--- src/rtl/err_pipe_sched.sv ---
// err_pipe_sched
//   Two-channel round-robin issue scheduler for a shared fixed-latency
//   error pipeline (int2FP -> multFP -> addFP). Each channel may have one
//   sample in flight at a time; a LAT-deep tag line tracks which channel
//   owns the result that emerges from the pipeline.
//
// Ports
//   clk          rising-edge clock
//   rst          asynchronous active-high reset
//   req[1:0]     per-channel sample-ready level
//   data0/data1  13-bit signed samples per channel
//   vref0/vref1  64-bit double current reference per channel
//   grant[1:0]   one-hot, one-cycle acknowledge of the consumed request
//   pipe_valid   issue strobe to the shared pipeline (= |grant)
//   pipe_data    issued sample (holds last issued value between issues)
//   pipe_vref    issued reference (holds last issued value between issues)
//   pipe_result  pipeline output, valid LAT cycles after issue
//   e_out        registered error result
//   e_ch         channel that owns e_out
//   e_ready      one-cycle pulse when e_out/e_ch update
//   busy[1:0]    per-channel in-flight flag
module err_pipe_sched #(
  parameter int unsigned LAT = 25
) (
  input  logic        clk,
  input  logic        rst,
  input  logic [1:0]  req,
  input  logic [12:0] data0,
  input  logic [12:0] data1,
  input  logic [63:0] vref0,
  input  logic [63:0] vref1,
  output logic [1:0]  grant,
  output logic        pipe_valid,
  output logic [12:0] pipe_data,
  output logic [63:0] pipe_vref,
  input  logic [63:0] pipe_result,
  output logic [63:0] e_out,
  output logic        e_ch,
  output logic        e_ready,
  output logic [1:0]  busy
);

  typedef enum logic {
    IDLE     = 1'b0,
    INFLIGHT = 1'b1
  } ch_state_t;

  ch_state_t        state_q [2];
  ch_state_t        state_d [2];
  logic             ptr_q;
  logic             ptr_d;
  logic [LAT-1:0]   tag_v_q;
  logic [LAT-1:0]   tag_ch_q;
  logic [12:0]      data_hold_q;
  logic [63:0]      vref_hold_q;
  logic [1:0]       elig;
  logic             gnt_ch;
  logic             tag_out_v;
  logic             tag_out_ch;

  assign tag_out_v  = tag_v_q[LAT-1];
  assign tag_out_ch = tag_ch_q[LAT-1];

  // Arbitration and issue path.
  always_comb begin
    elig[0]   = req[0] && (state_q[0] == IDLE);
    elig[1]   = req[1] && (state_q[1] == IDLE);
    grant     = '0;
    gnt_ch    = 1'b0;
    // grant is combinational, so it is gated by rst to stay low while
    // the register state is being forced.
    if (!rst) begin
      unique case (elig)
        2'b01: begin
          grant  = 2'b01;
          gnt_ch = 1'b0;
        end
        2'b10: begin
          grant  = 2'b10;
          gnt_ch = 1'b1;
        end
        2'b11: begin
          grant  = ptr_q ? 2'b10 : 2'b01;
          gnt_ch = ptr_q;
        end
        default: begin
          grant  = '0;
          gnt_ch = 1'b0;
        end
      endcase
    end
    pipe_valid = |grant;
    pipe_data  = data_hold_q;
    pipe_vref  = vref_hold_q;
    if (pipe_valid) begin
      pipe_data = gnt_ch ? data1 : data0;
      pipe_vref = gnt_ch ? vref1 : vref0;
    end
    ptr_d = pipe_valid ? ~gnt_ch : ptr_q;
  end

  // Per-channel next state. A returning tag and a new grant never target
  // the same channel in one cycle: a channel is only granted while IDLE
  // and only returns from INFLIGHT.
  always_comb begin
    for (int unsigned i = 0; i < 2; i++) begin
      state_d[i] = state_q[i];
      busy[i]    = (state_q[i] == INFLIGHT);
      if (tag_out_v && (tag_out_ch == i[0])) begin
        state_d[i] = IDLE;
      end
      if (grant[i]) begin
        state_d[i] = INFLIGHT;
      end
    end
  end

  always_ff @(posedge clk or posedge rst) begin
    if (rst) begin
      state_q     <= '{default: IDLE};
      ptr_q       <= 1'b0;
      tag_v_q     <= '0;
      tag_ch_q    <= '0;
      data_hold_q <= '0;
      vref_hold_q <= '0;
      e_out       <= '0;
      e_ch        <= 1'b0;
      e_ready     <= 1'b0;
    end else begin
      state_q  <= state_d;
      ptr_q    <= ptr_d;
      // Tag enters at stage 0 on the issue edge and reaches stage LAT-1
      // exactly in the cycle the pipeline presents the matching result.
      tag_v_q  <= {tag_v_q[LAT-2:0], pipe_valid};
      tag_ch_q <= {tag_ch_q[LAT-2:0], gnt_ch};
      if (pipe_valid) begin
        data_hold_q <= pipe_data;
        vref_hold_q <= pipe_vref;
      end
      e_ready <= tag_out_v;
      if (tag_out_v) begin
        e_out <= pipe_result;
        e_ch  <= tag_out_ch;
      end
    end
  end

endmodule
--- config.mk ---
export PLATFORM = ihp-sg13g2
export DESIGN_NAME = err_pipe_sched
export DESIGN_NICKNAME = d
export VERILOG_FILES = /design/src/rtl/err_pipe_sched.sv
export SDC_FILE = /design/constraint.sdc
export NUM_CORES = 1
export LEC_CHECK = 0
export BUFFER_PORTS_ARGS = -buffer_cell sg13g2_buf_2
export CORE_MARGIN = 17
export CORE_UTILIZATION = 48
export DETAILED_ROUTE_END_ITERATION = 16
export PLACE_DENSITY = 0.81
export SETUP_SLACK_MARGIN = 0.5
export SLEW_MARGIN = 20
export SYNTH_ARGS = -nofsm -noshare
export SYNTH_HDL_FRONTEND = slang
export SYNTH_SLANG_ARGS = --single-unit
--- constraint.sdc ---
create_clock -name clk -period 5 [get_ports clk]
set_input_delay 0.5 -clock clk [delete_from_list [all_inputs] [get_ports clk]]
set_output_delay 0.5 -clock clk [all_outputs]
set_load 0.02 [all_outputs]
# After elaboration in Yosys (flattened, before gate mapping)
# Index checks and enable logic that the tools add are counted.
# totals
ff_bits,196
input_bits,222
output_inout_bits,148
wordCells,37
# op_classes
n_eq_ne,3
n_mux,13
bitwise_logic,4
n_reduce_logical,7
# ops
operator,n
$mux 64,2
$mux 13,2
$pmux 2 s3,1
$mux 1,5
$eq 2x2->1 const B,2
$logic_and 1x1->1,4
$mux 2,2
$not 1->1,4
$reduce_bool 2->1,2
$eq 2x1->1 const B,1
$pmux 1 s2,1
$reduce_or 2->1,1

# Longest topological paths before layout
# Gate-level depths: netlist of the first run.
# logic_depth
depth_word,7
ltp_mapped,8
mapped_depth_nobuf,6

# Least setup slack after synthesis of the first run
# OpenSTA, ideal clock, no wires.
# synth_path
kind,input to output
start,in req[0]
end,out pipe_data[1]
t_arrival_ns,1.204
path_slack_ns,3.296
path_stages,7
path_cell_list,nand2b_1 a21o_1 buf_2 buf_4 buf_2 a22oi_1 nand2_1
# synth_via
elab_chain_cells,6
elab_cells_between_ends,11
# synth_lines
item,line,text
from (decl),27,"input logic [1:0] req,"
$logic_and 1x1->1 (*),66,elig[0] = req[0] && (state_q[0] == IDLE);
$eq 2x2->1 / $eq 2x1->1 (equally long branches),73,unique case (elig)
$pmux 2 s3 / $pmux 1 s2 (equally long branches),73,
$mux 2 / $mux 1 (equally long branches),72,if (!rst) begin
$reduce_or 2->1 / $mux 13 (equally long branches),"92, 96",
$mux 13 (*),95,if (pipe_valid) begin
to (decl),34,"output logic [12:0] pipe_data,"
# Every way passes the cells marked *; elsewhere a longest branch is shown, timed or not.

# Worst setup path after layout of the first run
# layout_path
start,"reg state_q, in the netlist busy[0]"
end,out pipe_vref[24]
# layout_via
elab_chain_cells,7
elab_cells_between_ends,12
# layout_lines
item,line,text
from (decl),48,ch_state_t state_q [2];
from (signal assigned),130,state_q <= state_d;
$not 1->1 (*),66,
$logic_and 1x1->1 (*),66,
$eq 2x2->1 / $eq 2x1->1 (equally long branches),73,
$pmux 2 s3 / $pmux 1 s2 (equally long branches),73,
$mux 2 / $mux 1 (equally long branches),72,
$reduce_or 2->1 / $mux 64 (equally long branches),"92, 97",
$mux 64 (*),95,
to (decl),35,"output logic [63:0] pipe_vref,"
# Marks and branches as above.

==> key figures, run 1 <==
Run status
  – Outcome: complete, but fails checks
  – Violated checks: fanout limit

Clock tree
  – CTS Hold Bufs: 0
  – Number of gates resized after cts: 0
  – Post-CTS Setup Bufs: 0
  – Clock latency on the worst-skew pair: between 0.3 and 0.4 ns
  – Clk sinks: 196
  – Worst-path clk slew: ~0.030 ns
  – Clock tree buffer depth: 3
  – CTS tree: built
  – Number of buffers created by CTS: 49
  – H-tree levels: 5
  – Root buffer cell: buf_8

Pwr
  – Clock share of power: 23.0%
  – Total power: 0.00613 W
  – Power density cells: 320 nW/um^2
  – Cell Int Power: about 0.0046 W
  – Leak: 746 nW
  – Sequential share of power: between 50 and 60%
  – Sw frac: 25.1%
  – Power share of the combinational group: around a quarter
  – Peak supply drop: 5.12 mV
  – NetSw: 0.00154 W

GRT
  – Metal2 Track Usage GR: 23.1%
  – Vias in the first global route: between 6000 and 7000
  – Grt ovf: 0
  – Pin count of the biggest net entering global routing: 17
  – Metal4 usage: less than 1%
  – Most used routing layer: Metal2
  – First-pass GRT wire length: ~49000 um
  – Metal3 usage: between 10% and 20%
  – Total GRT Usage: 10.2%
  – Initial antenna violation count: 0

Floorplan
  – Die area: 42200 sq um
  – Boundary pin count: 370
  – N_taps: 0
  – FP Rows: 44
  – Die Span X: between 200 and 250 um
  – Initial Utilization: 49.6%
  – Die extent in y: 205 um
  – CORE AREA: around 28000 sq um

Finish
  – Design area: roughly 19000 sq um
  – Final core occ: 67.4%
  – Layout cell share with drive strength beyond 1: 37.9%
  – Layout Area Growth over Synthesis: 36.0%
  – Final nets: 1332
  – Diodes inserted: 0

STA
  – Hold_ws: 0.179 ns
  – Final setup viols: 0
  – Worst slew margin: 90.6%
  – RSZ-0062 raised after global routing: no
  – Slew at the pin with the worst max-slew slack: 0.237 ns
  – Final slew viol count: 0
  – Final Hold Viols: 0
  – Period utilization: 58.3%
  – Max-fanout violation count: 1
  – Setup Skew: about 0.014 ns
  – Fmax: 0.343 GHz
  – Final setup TNS: 0 ns
  – Final min period: 2.92 ns

Yosys
  – Net Count, Synth: 868
  – Mapped Cells: approximately 650
  – Area leader, netlist: dfrbpq_1
  – Avg Synthesized Cell Area: 21.8 sq um
  – Post-synthesis register bit count: between 150 and 200
  – Top FF cell, synth: dfrbpq_1
  – Synth Warn #: 1
  – Post-synth top area share: between 60% and 70%
  – Synth cell types: 18
  – Most instantiated cells after synthesis: dfrbpq_1 (196), nand2_1 (188), a22oi_1 (99)
  – Mapped Area: 14100 sq um
  – Seq/Total Area, Yosys: between 60% and 70%
  – Synth area leaders: dfrbpq_1 (68%), nand2_1 (9.7%), mux2_1 (8.2%), a22oi_1 (7.6%), a21oi_1 (1.4%)
  – Most frequent cell after synthesis: dfrbpq_1

Placed design
  – Buffers added on ports: 369
  – Post-DP HPWL: between 20000 and 30000 um
  – Placer Congestion: between 0.6 and 0.7
  – Dpl cell area: 17600 sq um

Critical path
  – Required time worst endpoint: approximately 4.5 ns
  – Max FO, Critical Path: 8
  – Critical Path End Type: output pin
  – WS Path Type: flop to output pin
  – Critical Path AT: 2.42 ns
  – Worst setup SP type: flop

Route
  – Routed wl Metal4: 792 um
  – Total Wirelength: 33400 um
  – Drt drc: 0
  – First DRT Iteration DRCs: 322
  – Drt wl/cell: 30.1 um
  – Post-DRT Antenna Nets: 0
  – DRT Pass-1 Iters: 4
  – Wl on Metal2: 16000 um
  – DR vias/cell: 5.68
  – Via count: 6312
  – WL Metal3: 16600 um

Min path
  – Hold Path Class: flop to flop

Job
  – Max_cap viols: 0
[metrics by stage]
step,worst slack (ns),std cells
floorplan,0.968,646
global placement,2.25,1059
detailed placement,2.16,1059
CTS,2.07,1112
global route,1.87,1112
finish,2.08,1112
[cell families (layout without fill, tap and decap cells)]
group / after synthesis / count (layout) / synth area share [%]
AOI/OAI and AO/OA: 127 / 127 / 9.57
buffers and inverters: 65 / 531 / 3.94
DFF: 196 / 196 / 68.2
muxes: 64 / 64 / 8.24
and+or+nand+nor: 194 / 194 / 10.1
[path summary, 6_finish.rpt]
check | startpoint | endpoint | slack [ns] | cells past startpoint
setup reg to reg | busy[0] | vref_hold_q[26] | 2.94 | 11
hold reg to reg | tag_v_q[22] | tag_v_q[23] | 0.18 | 0
hold / removal | tag_v_q[22] | tag_v_q[23] | 0.18 | 0
max in group asynchronous | rst | e_out[49] | 3.11 | 8
setup / recovery | busy[0] | pipe_vref[24] | 2.08 | 12
min in group asynchronous | rst | vref_hold_q[52] | 0.49 | 2
[power by group through the flow]
stage               Clock, W  Combinational, W  Sequential (W)
finish               0.00141           0.00161         0.00312
global route         0.00149           0.00173         0.00316
CTS                  0.00143           0.00161         0.00312
detailed placement         0           0.00160         0.00313
global placement           0           0.00158         0.00311
floorplan                  0          0.000765         0.00328
[layer usage]
layer	share of wire (%)	vias up
Metal1	-	3325
Metal2	48	2874
Metal3	50	108
Metal4	2.4	5
Metal5	0.087	-
[final cells by class]
class                   count  area [sq um]
clock buffers              49          1500
clock inverters             4          21.8
fillers                  1262          9260
inverters                  26           147
multi-input cells         385          3930
flip-flops and latches    196          9600
repair buffers            452          3950
[state kept, by name (all words and copies together) (netlist names)]
| register | count |
|---|---|
| tag_ch_q | 25 |
| e_ready | 1 |
| ptr_q | 1 |
| vref_hold_q | 64 |
| busy | 2 |
| data_hold_q | 13 |
| e_out | 64 |
| e_ch | 1 |
| tag_v_q | 25 |
[worst max-delay path: stages, from the launching register on]
cell and delay, ns:
dfrbpq_1 0.21, nand2b_1 0.09, a21o_1 0.14, buf_1 0.18
buf_1 0.20, buf_1 0.21, buf_1 0.19, buf_1 0.18
buf_1 0.18, buf_1 0.18, a21oi_1 0.08, a22oi_1 0.09
buf_2 0.12
[layout by cell type, fill, tap and decap left out, types with 3 or more instances in the layout]
| cell | Yosys | layout |
|---|---|---|
| a22oi_1 | 99 | 99 |
| inv_1 | 25 | 29 |
| buf_16 | 0 | 16 |
| buf_1 | 19 | 83 |
| mux2_1 | 64 | 64 |
| a21oi_1 | 22 | 22 |
| nand2_1 | 188 | 188 |
| buf_8 | 5 | 33 |
| dfrbpq_1 | 196 | 196 |
| a21o_1 | 4 | 4 |
| nand2b_1 | 3 | 3 |
| buf_2 | 12 | 369 |
(Power assumes the default switching activity.)
==> inputs of run 2 (changes only) <==
Clock period 5 ns to 2.9 ns, I/O delays scaled along.
==> run 2 against run 1 <==
Effect of this change:
- the run still ends with fanout limit unresolved
- sequential power is 73% higher
- utilization grew 0.12 points
- clock skew fell by 0.0068 ns
- first-iteration DRC count decreased by 24%
- wire length grew 2.6%
- worst setup slack worse by 1.4 ns
==> key figures, run 2 (synthesis results as in run 1) <==
Run status
  – Outcome: complete, but fails checks
  – Violated checks: fanout limit

Placed design
  – Buffers added on ports: 369 (unchanged)
  – Placer Congestion: 0.619 (-0.50%)
  – Post-DP HPWL: 27500 um (+1.1%)
  – Inst Count DP: 1063 (+0.38%)

Clock tree
  – Clk sinks: 196 (unchanged)
  – Number of buffers created by CTS: 49 (unchanged)
  – H-tree levels: 5 (unchanged)
  – Clock tree buffer depth: 3 (unchanged)
  – Root buffer cell: buf_8
  – CTS tree: built
  – Worst-path clk slew: 0.03 ns (about the same)
  – CTS Hold Bufs: 0 (unchanged)
  – Clock latency on the worst-skew pair: 0.37 ns (about the same)

Finish
  – Most frequent cells in the layout: buf_2 (371), dfrbpq_1 (196), nand2_1 (188)
  – Layout cell share with drive strength beyond 1: 38.0% (+0.13 points)
  – Filler cell count: 1259 (-0.24%)
  – Top Registers: e_out: 64 flops, vref_hold_q: 64 flops
  – Area of the multi-input gates: 3930 sq um (unchanged)
  – Layout Area Growth over Synthesis: 36.2%
  – Final nets: 1336 (+0.30%)
  – Diodes inserted: 0 (unchanged)
  – Final std cells w/o fill: 1116 (+0.36%)
  – Commonest non-fill, non-tap cell in the layout: buf_2
  – FF+latch area: 9600 sq um (unchanged)
  – Final core occ: 67.5% (+0.12 points)

Critical path
  – Critical Path AT: 1.91 ns (-0.51 ns)
  – Worst setup SP type: flop
  – CP delay by family, top: buffers and inverters
  – R2R setup slack: 1.36 ns (-1.58 ns)
  – R2R cell count: 9 (-2)
  – WP depth: 10 (-2)
  – WS Path Type: flop to output pin
  – Buffers & Inverters on Critical Path: 6 (-2)
  – Setup crit end: pipe_vref[26]
  – Max FO, Critical Path: 8 (unchanged)
  – Critical Path End Type: output pin
  – Critical path origin: busy[1]
  – Peak per-stage delay on the critical path: 0.20 ns (about the same)
  – Required time worst endpoint: 2.61 ns (-1.89 ns)
  – Reg2reg start: busy[1]
  – Slowest CP cell: dfrbpq_1
  – Crit Reg-Reg Endpoint: vref_hold_q[40]
  – CP cell instances: nand2b_1 -> a21o_1 -> buf_2 -> buf_2 -> buf_1 -> buf_1 -> buf_1 -> a21oi_1 -> a22oi_1 -> buf_2

Floorplan
  – N_taps: 0 (unchanged)
  – Initial Utilization: 49.6% (unchanged)
  – Die extent in y: 205 um (unchanged)
  – Die Span X: 205 um (unchanged)
  – Boundary pin count: 370 (unchanged)
  – FP Rows: 44 (unchanged)
  – CORE AREA: 28400 sq um (unchanged)
  – Die area: 42200 sq um (unchanged)

STA
  – Setup Skew: 0.00701 ns (-0.00676 ns)
  – Final setup TNS: 0 ns (unchanged)
  – Fmax: 0.455 GHz
  – RSZ-0062 raised after global routing: no
  – Final slew viol count: 0 (unchanged)
  – Worst slew margin: 90.6% (about the same)
  – Slew at the pin with the worst max-slew slack: 0.236 ns (-0.000818 ns)
  – Final setup viols: 0 (unchanged)
  – Max-fanout violation count: 1 (unchanged)
  – Final min period: 2.20 ns
  – Period utilization: roughly 76%
  – Final Hold Viols: 0 (unchanged)

Route
  – Post-DRT Antenna Nets: 0 (unchanged)
  – Total Wirelength: 34300 um (+2.6%)
  – Via count: 6403 (+1.4%)
  – First DRT Iteration DRCs: 246 (-24%)
  – Drt wl/cell: 30.7 um (+2.2%)
  – Drt drc: 0 (unchanged)
  – DRT Pass-1 Iters: 5 (+1)
  – Highest metal used: Metal4
  – Routed wl Metal4: 737 um (-6.9%)
  – DR vias/cell: 5.74 (+1.1%)
  – Wl on Metal2: 16600 um (+3.8%)
  – WL Metal3: 17000 um (+2.0%)

Pwr
  – NetSw: 0.00268 W (+74%)
  – Leak: 743 nW (-0.39%)
  – Sequential share of power: 50.9% (about the same)
  – Power share of the combinational group: 26.3% (about the same)
  – Cell Int Power: 0.00792 W (+73%)
  – Clock share of power: 22.8% (-0.2 points)
  – Sw frac: 25.3% (+0.13 points)
  – Peak supply drop: 9.91 mV (+94%)
  – Power density cells: 552 nW/um^2 (+72%)

GRT
  – Initial antenna violation count: 0 (unchanged)
  – Pin count of the biggest net entering global routing: 17 (unchanged)
  – Total GRT Usage: 10.6% (+0.33 points)
  – Vias in the first global route: 6877 (+2.5%)
  – First-pass GRT wire length: 50000 um (+2.8%)
  – Grt ovf: 0 (unchanged)

Min path
  – Hold Path Class: input pin to flop

Job
  – Max_cap viols: 0 (unchanged)
run 2: cell count changes in the layout (fill, tap and decap cells not counted):
cell   delta
inv_2     +1
buf_1     +2
buf_2     +2
inv_1     -1
run 2: how the worst min path moves through the flow:
| stage | depth (start not counted) | end | from | slack, ns |
|---|---|---|---|---|
| 5_1_grt | 2 | e_out[56] | pipe_result[56] | 0.07 |
| 6_report | 3 | vref_hold_q[48] | vref0[48] | 0.1 |
| 4_1_cts | 3 | vref_hold_q[48] | vref0[48] | 0.07 |
| 3_3_place_gp | 0 | tag_ch_q[3] | tag_ch_q[2] | 0.18 |
| 2_1_floorplan | 0 | tag_ch_q[10] | tag_ch_q[9] | 0.18 |
| 3_5_place_dp | 0 | tag_ch_q[7] | tag_ch_q[6] | 0.18 |
run 2: per-layer routing:
metal	global-route usage [%]	vias to the layer above
Metal1	-	3332
Metal2	24.2	2958
Metal3	18.4	113
Metal4	0.168	0
Metal5	0	-
run 2: power by group through the flow:
stage | Sequential, W | Combinational (W) | Clock, W
2_1_floorplan | 0.00562 | 0.00132 | 0
3_3_place_gp | 0.00538 | 0.00273 | 0
3_5_place_dp | 0.00541 | 0.00276 | 0
4_1_cts | 0.00540 | 0.00279 | 0.00245
5_1_grt | 0.00545 | 0.00299 | 0.00256
6_report | 0.00539 | 0.00278 | 0.00242
run 2: layout make-up:
class / count / share of cell area, %
clock buffer: 49 / 7.84
clock inverter: 4 / 0.113
inverter: 26 / 0.775
multi-input combinational: 385 / 20.5
sequential: 196 / 50.0
timing repair buffer: 456 / 20.8
run 2: stage by stage:
| step | hold WS [ns] | total power (W) | cell area (sq um) | setup slack [ns] |
|---|---|---|---|---|
| after floorplan | 0.184 | 0.00694 | 14100 | 0.714 |
| after global placement | 0.184 | 0.00810 | 17700 | 0.957 |
| after detailed placement | 0.184 | 0.00817 | 17700 | 0.875 |
| after CTS | 0.0750 | 0.0106 | 19200 | 0.577 |
| after global routing | 0.0712 | 0.0110 | 19200 | 0.547 |
| final | 0.0968 | 0.0106 | 19200 | 0.703 |
run 2: worst register-to-register path: cells and delay by family, from the launching register on:
family	cells	stage delay, ns
and+or+nand+nor	1	0.09
DFF	1	0.20
buffers and inverters	5	0.82
AOI/OAI and AO/OA	3	0.29
run 2: timing repair:
action | CTS | global route
setup endpoints to repair | 0 | 7
resized for setup | 0 | 2
setup buffers | 0 | 0
==> inputs of run 3 (changes only) <==
Settings changed: ABC_AREA set to 1, CORE_UTILIZATION 48 to 49, PLACE_DENSITY 0.81 to 0.82.
Clock period 2.9 ns to 2.2 ns, I/O delays scaled along.
==> run 3 against run 2 <==
Effect of this change:
- the run still ends with fanout limit unresolved
- combinational power up 42%
- synthesized cell count increased by 17%
- count of clock-buffer cells in the layout unchanged
- utilization grew 6.5 points
- die area up 3.5%
- clock skew grew 0.0073 ns
- final cell count grew 20%
- area after synthesis rose by 6.3%
- sequential power rose by 27%
- via count grew 24%
- non-clock buffer count increased by 121
- highest routed layer is now Metal5
- worst hold slack got worse by 0.064 ns
==> key figures, run 3 <==
Floorplan
  – Die extent in y: 209 um (+1.7%)
  – Boundary pin count: 370 (unchanged)
  – Die Span X: 209 um (+1.7%)
  – CORE AREA: 29600 sq um (+4.3%)
  – Die area: 43600 sq um (+3.5%)
  – N_taps: 0 (unchanged)
  – FP Rows: 45 (+2.3%)
  – Initial Utilization: 50.5% (+0.98 points)

GRT
  – Pin count of the biggest net entering global routing: 17 (unchanged)
  – Metal2 Track Usage GR: 26.3% (+2.1 points)
  – First-pass GRT wire length: 57300 um (+15%)
  – Initial antenna violation count: 0 (unchanged)
  – Most used routing layer: Metal2
  – Vias in the first global route: 7704 (+12%)
  – Metal3 usage: 20.0% (+1.6 points)
  – Total GRT Usage: 11.4% (+0.88 points)
  – Grt ovf: 0 (unchanged)
  – Metal4 usage: 0.151% (-0.017 points)

Yosys
  – Seq/Total Area, Yosys: 64.1% (-4.1 points)
  – Net Count, Synth: 979 (+13%)
  – Avg Synthesized Cell Area: 19.8 sq um (-9.3%)
  – Synth area leaders: dfrbpq_1 (64%), nand3_1 (13%), nand2_1 (8.7%), mux2_1 (7.8%), buf_8 (1.6%)
  – Mapped Cells: 757 (+17%)
  – Most frequent cell after synthesis: nand3_1
  – Most instantiated cells after synthesis: nand3_1 (212), dfrbpq_1 (196), nand2_1 (179)
  – Area leader, netlist: dfrbpq_1
  – Mapped Area: 15000 sq um (+6.3%)
  – Synth cell types: 16 (-2)
  – Top FF cell, synth: dfrbpq_1
  – Post-synth top area share: 64.1% (-4.1 points)
  – Post-synthesis register bit count: 196 (unchanged)
  – Synth Warn #: 1 (unchanged)

STA
  – Final Hold Viols: 0 (unchanged)
  – RSZ-0062 raised after global routing: yes
  – Slew at the pin with the worst max-slew slack: 0.279 ns (+0.0437 ns)
  – Final setup viols: 0 (unchanged)
  – Final min period: roughly 1.8 ns
  – Setup Skew: 0.0143 ns (+0.00734 ns)
  – Period utilization: 80.2%
  – Worst slew margin: 88.9% (-1.7 points)
  – Fmax: ~0.57 GHz
  – Final setup TNS: 0 ns (unchanged)
  – Max-fanout violation count: 1 (unchanged)
  – Final slew viol count: 0 (unchanged)

Route
  – First DRT Iteration DRCs: 452 (+84%)
  – DR vias/cell: 5.90 (+2.9%)
  – DRT Pass-1 Iters: 5 (unchanged)
  – Drt wl/cell: 31.6 um (+2.7%)
  – Drt drc: 0 (unchanged)
  – Via count: 7915 (+24%)
  – Total Wirelength: 42300 um (+23%)
  – Post-DRT Antenna Nets: 0 (unchanged)

Clock tree
  – Worst-path clk slew: 0.03 ns (about the same)
  – CTS tree: built
  – Number of buffers created by CTS: 49 (unchanged)
  – Clk sinks: 196 (unchanged)
  – CTS Hold Bufs: 0 (unchanged)
  – Clock latency on the worst-skew pair: 0.37 ns (about the same)
  – Root buffer cell: buf_8
  – Clock tree buffer depth: 3 (unchanged)
  – H-tree levels: 5 (unchanged)

Placed design
  – Buffers added on ports: 369 (unchanged)
  – Dpl cell area: 18600 sq um (+5.1%)
  – Placer Congestion: 0.649 (+4.8%)
  – Post-DP HPWL: 28700 um (+4.4%)

Critical path
  – Required time worst endpoint: 1.98 ns (-0.63 ns)
  – CP delay by family, top: buffers and inverters
  – Critical Path End Type: output pin
  – Max FO, Critical Path: 5 (-3)
  – Most frequent CP cell: buf_16
  – Slowest CP cell: dfrbpq_2
  – Peak per-stage delay on the critical path: 0.20 ns (about the same)
  – Buffers & Inverters on Critical Path: 6 (unchanged)
  – Critical Path AT: 1.54 ns (-0.37 ns)
  – CP cell instances: nor3_2 -> nand2_2 -> buf_8 -> buf_16 -> buf_16 -> buf_16 -> buf_1 -> nand3_1 -> nand3_1 -> buf_2
  – WS Path Type: flop to output pin
  – Worst setup SP type: flop

Finish
  – Filler cell count: 1125 (-11%)
  – Layout cell share with drive strength beyond 1: 38.5% (+0.49 points)
  – Commonest non-fill, non-tap cell in the layout: buf_2
  – Final nets: 1561 (+17%)
  – Design area: 21900 sq um (+14%)
  – Layout Area Growth over Synthesis: 46.3%
  – Most frequent cells in the layout: buf_2 (384), nand3_1 (212), dfrbpq_1 (195)
  – Diodes inserted: 0 (unchanged)
  – Top Registers: e_out: 64 flops, vref_hold_q: 64 flops

Job
  – Max_cap viols: 0 (unchanged)

Run status
  – Outcome: complete, but fails checks
  – Violated checks: fanout limit

Pwr
  – Power density cells: 639 nW/um^2 (+16%)
  – Leak: 708 nW (-4.7%)
  – Peak supply drop: 11.9 mV (+20%)

Min path
  – Hold Path Class: input pin to flop
run 3: cell types whose count changed after synthesis, sizes merged, moves of 3 or more:
cell and delta:
a22oi -99, nand2b +19, a21oi -23, a21o -3
inv +5, buf +7, nand3 +212, nand2 -9
run 3: final cells by class:
cell class | count | area (sq um) | area share (%)
clock buffers | 49 | 1500 | 6.86
clock inverters | 4 | 21.8 | 0.0993
inverters | 31 | 203 | 0.927
multi-input cells | 484 | 4760 | 21.7
flip-flops and latches | 196 | 9600 | 43.8
repair buffers | 577 | 5830 | 26.6
run 3: worst reg2reg max path, stage by stage (launching register included):
cell and delay (ns):
dfrbpq_2 0.20, nor3_2 0.14, nand2_2 0.10, buf_2 0.09
buf_8 0.09, buf_16 0.09, buf_16 0.08, nand3_1 0.06
buf_1 0.08, buf_1 0.07, buf_1 0.06, buf_1 0.07
buf_1 0.08, buf_1 0.07, buf_1 0.07, buf_1 0.07
buf_1 0.06, buf_1 0.07, nand3_1 0.07
run 3: cell families (layout without fill, tap and decap cells):
| kind of cell | after synthesis | after routing | share of synthesized area (%) |
|---|---|---|---|
| flip-flops | 196 | 196 | 64.1 |
| AND/OR/NAND/NOR | 416 | 416 | 23.1 |
| AO/OA/AOI/OAI | 4 | 4 | 0.266 |
| multiplexers | 64 | 64 | 7.75 |
| buffers and inverters | 77 | 661 | 4.81 |
run 3: power by group:
group	internal (W)	switching, W
Combinational	0.00169	0.00226
Clock	0.00216	0.00107
Sequential	0.00651	0.000314
Total	0.0104	0.00365
run 3: final timing paths:
| check | startpoint | cells after the start | to | slack [ns] |
|---|---|---|---|---|
| max reg2reg | busy[1] | 18 | vref_hold_q[44] | 0.45 |
| max in group asynchronous | rst | 7 | e_out[37] | 0.91 |
| min | pipe_result[5] | 2 | e_out[5] | 0.03 |
| max | busy[1] | 10 | pipe_vref[10] | 0.44 |
| min reg2reg | tag_ch_q[5] | 0 | tag_ch_q[6] | 0.18 |
| min in group asynchronous | rst | 3 | busy[1] | 0.26 |
run 3: layer usage:
metal	up-vias	routed length [um]	share of wire, %
Metal5	-	51	0.12
Metal4	12	1980	4.7
Metal3	315	19700	47
Metal2	3716	20600	49
Metal1	3872	-	-
run 3: per-stage QoR:
stage	std cells	hold slack [ns]	util [%]	worst slack (ns)	total power, W
4_1_cts	1278	0.0130	69.6	0.495	0.0136
2_1_floorplan	757	0.184	-	0.644	0.00873
6_report	1341	0.0328	74.0	0.435	0.0140
3_3_place_gp	1184	0.184	62.6	0.486	0.0102
5_1_grt	1341	-0.0216	74.0	0.316	0.0145
3_5_place_dp	1184	0.184	62.6	0.493	0.0102
run 3: repair_timing:
action | CTS | global route
resized for setup | 59 | 111
pin swaps | 10 | 42
setup endpoints to repair | 78 | 80
setup buffers | 41 | 63
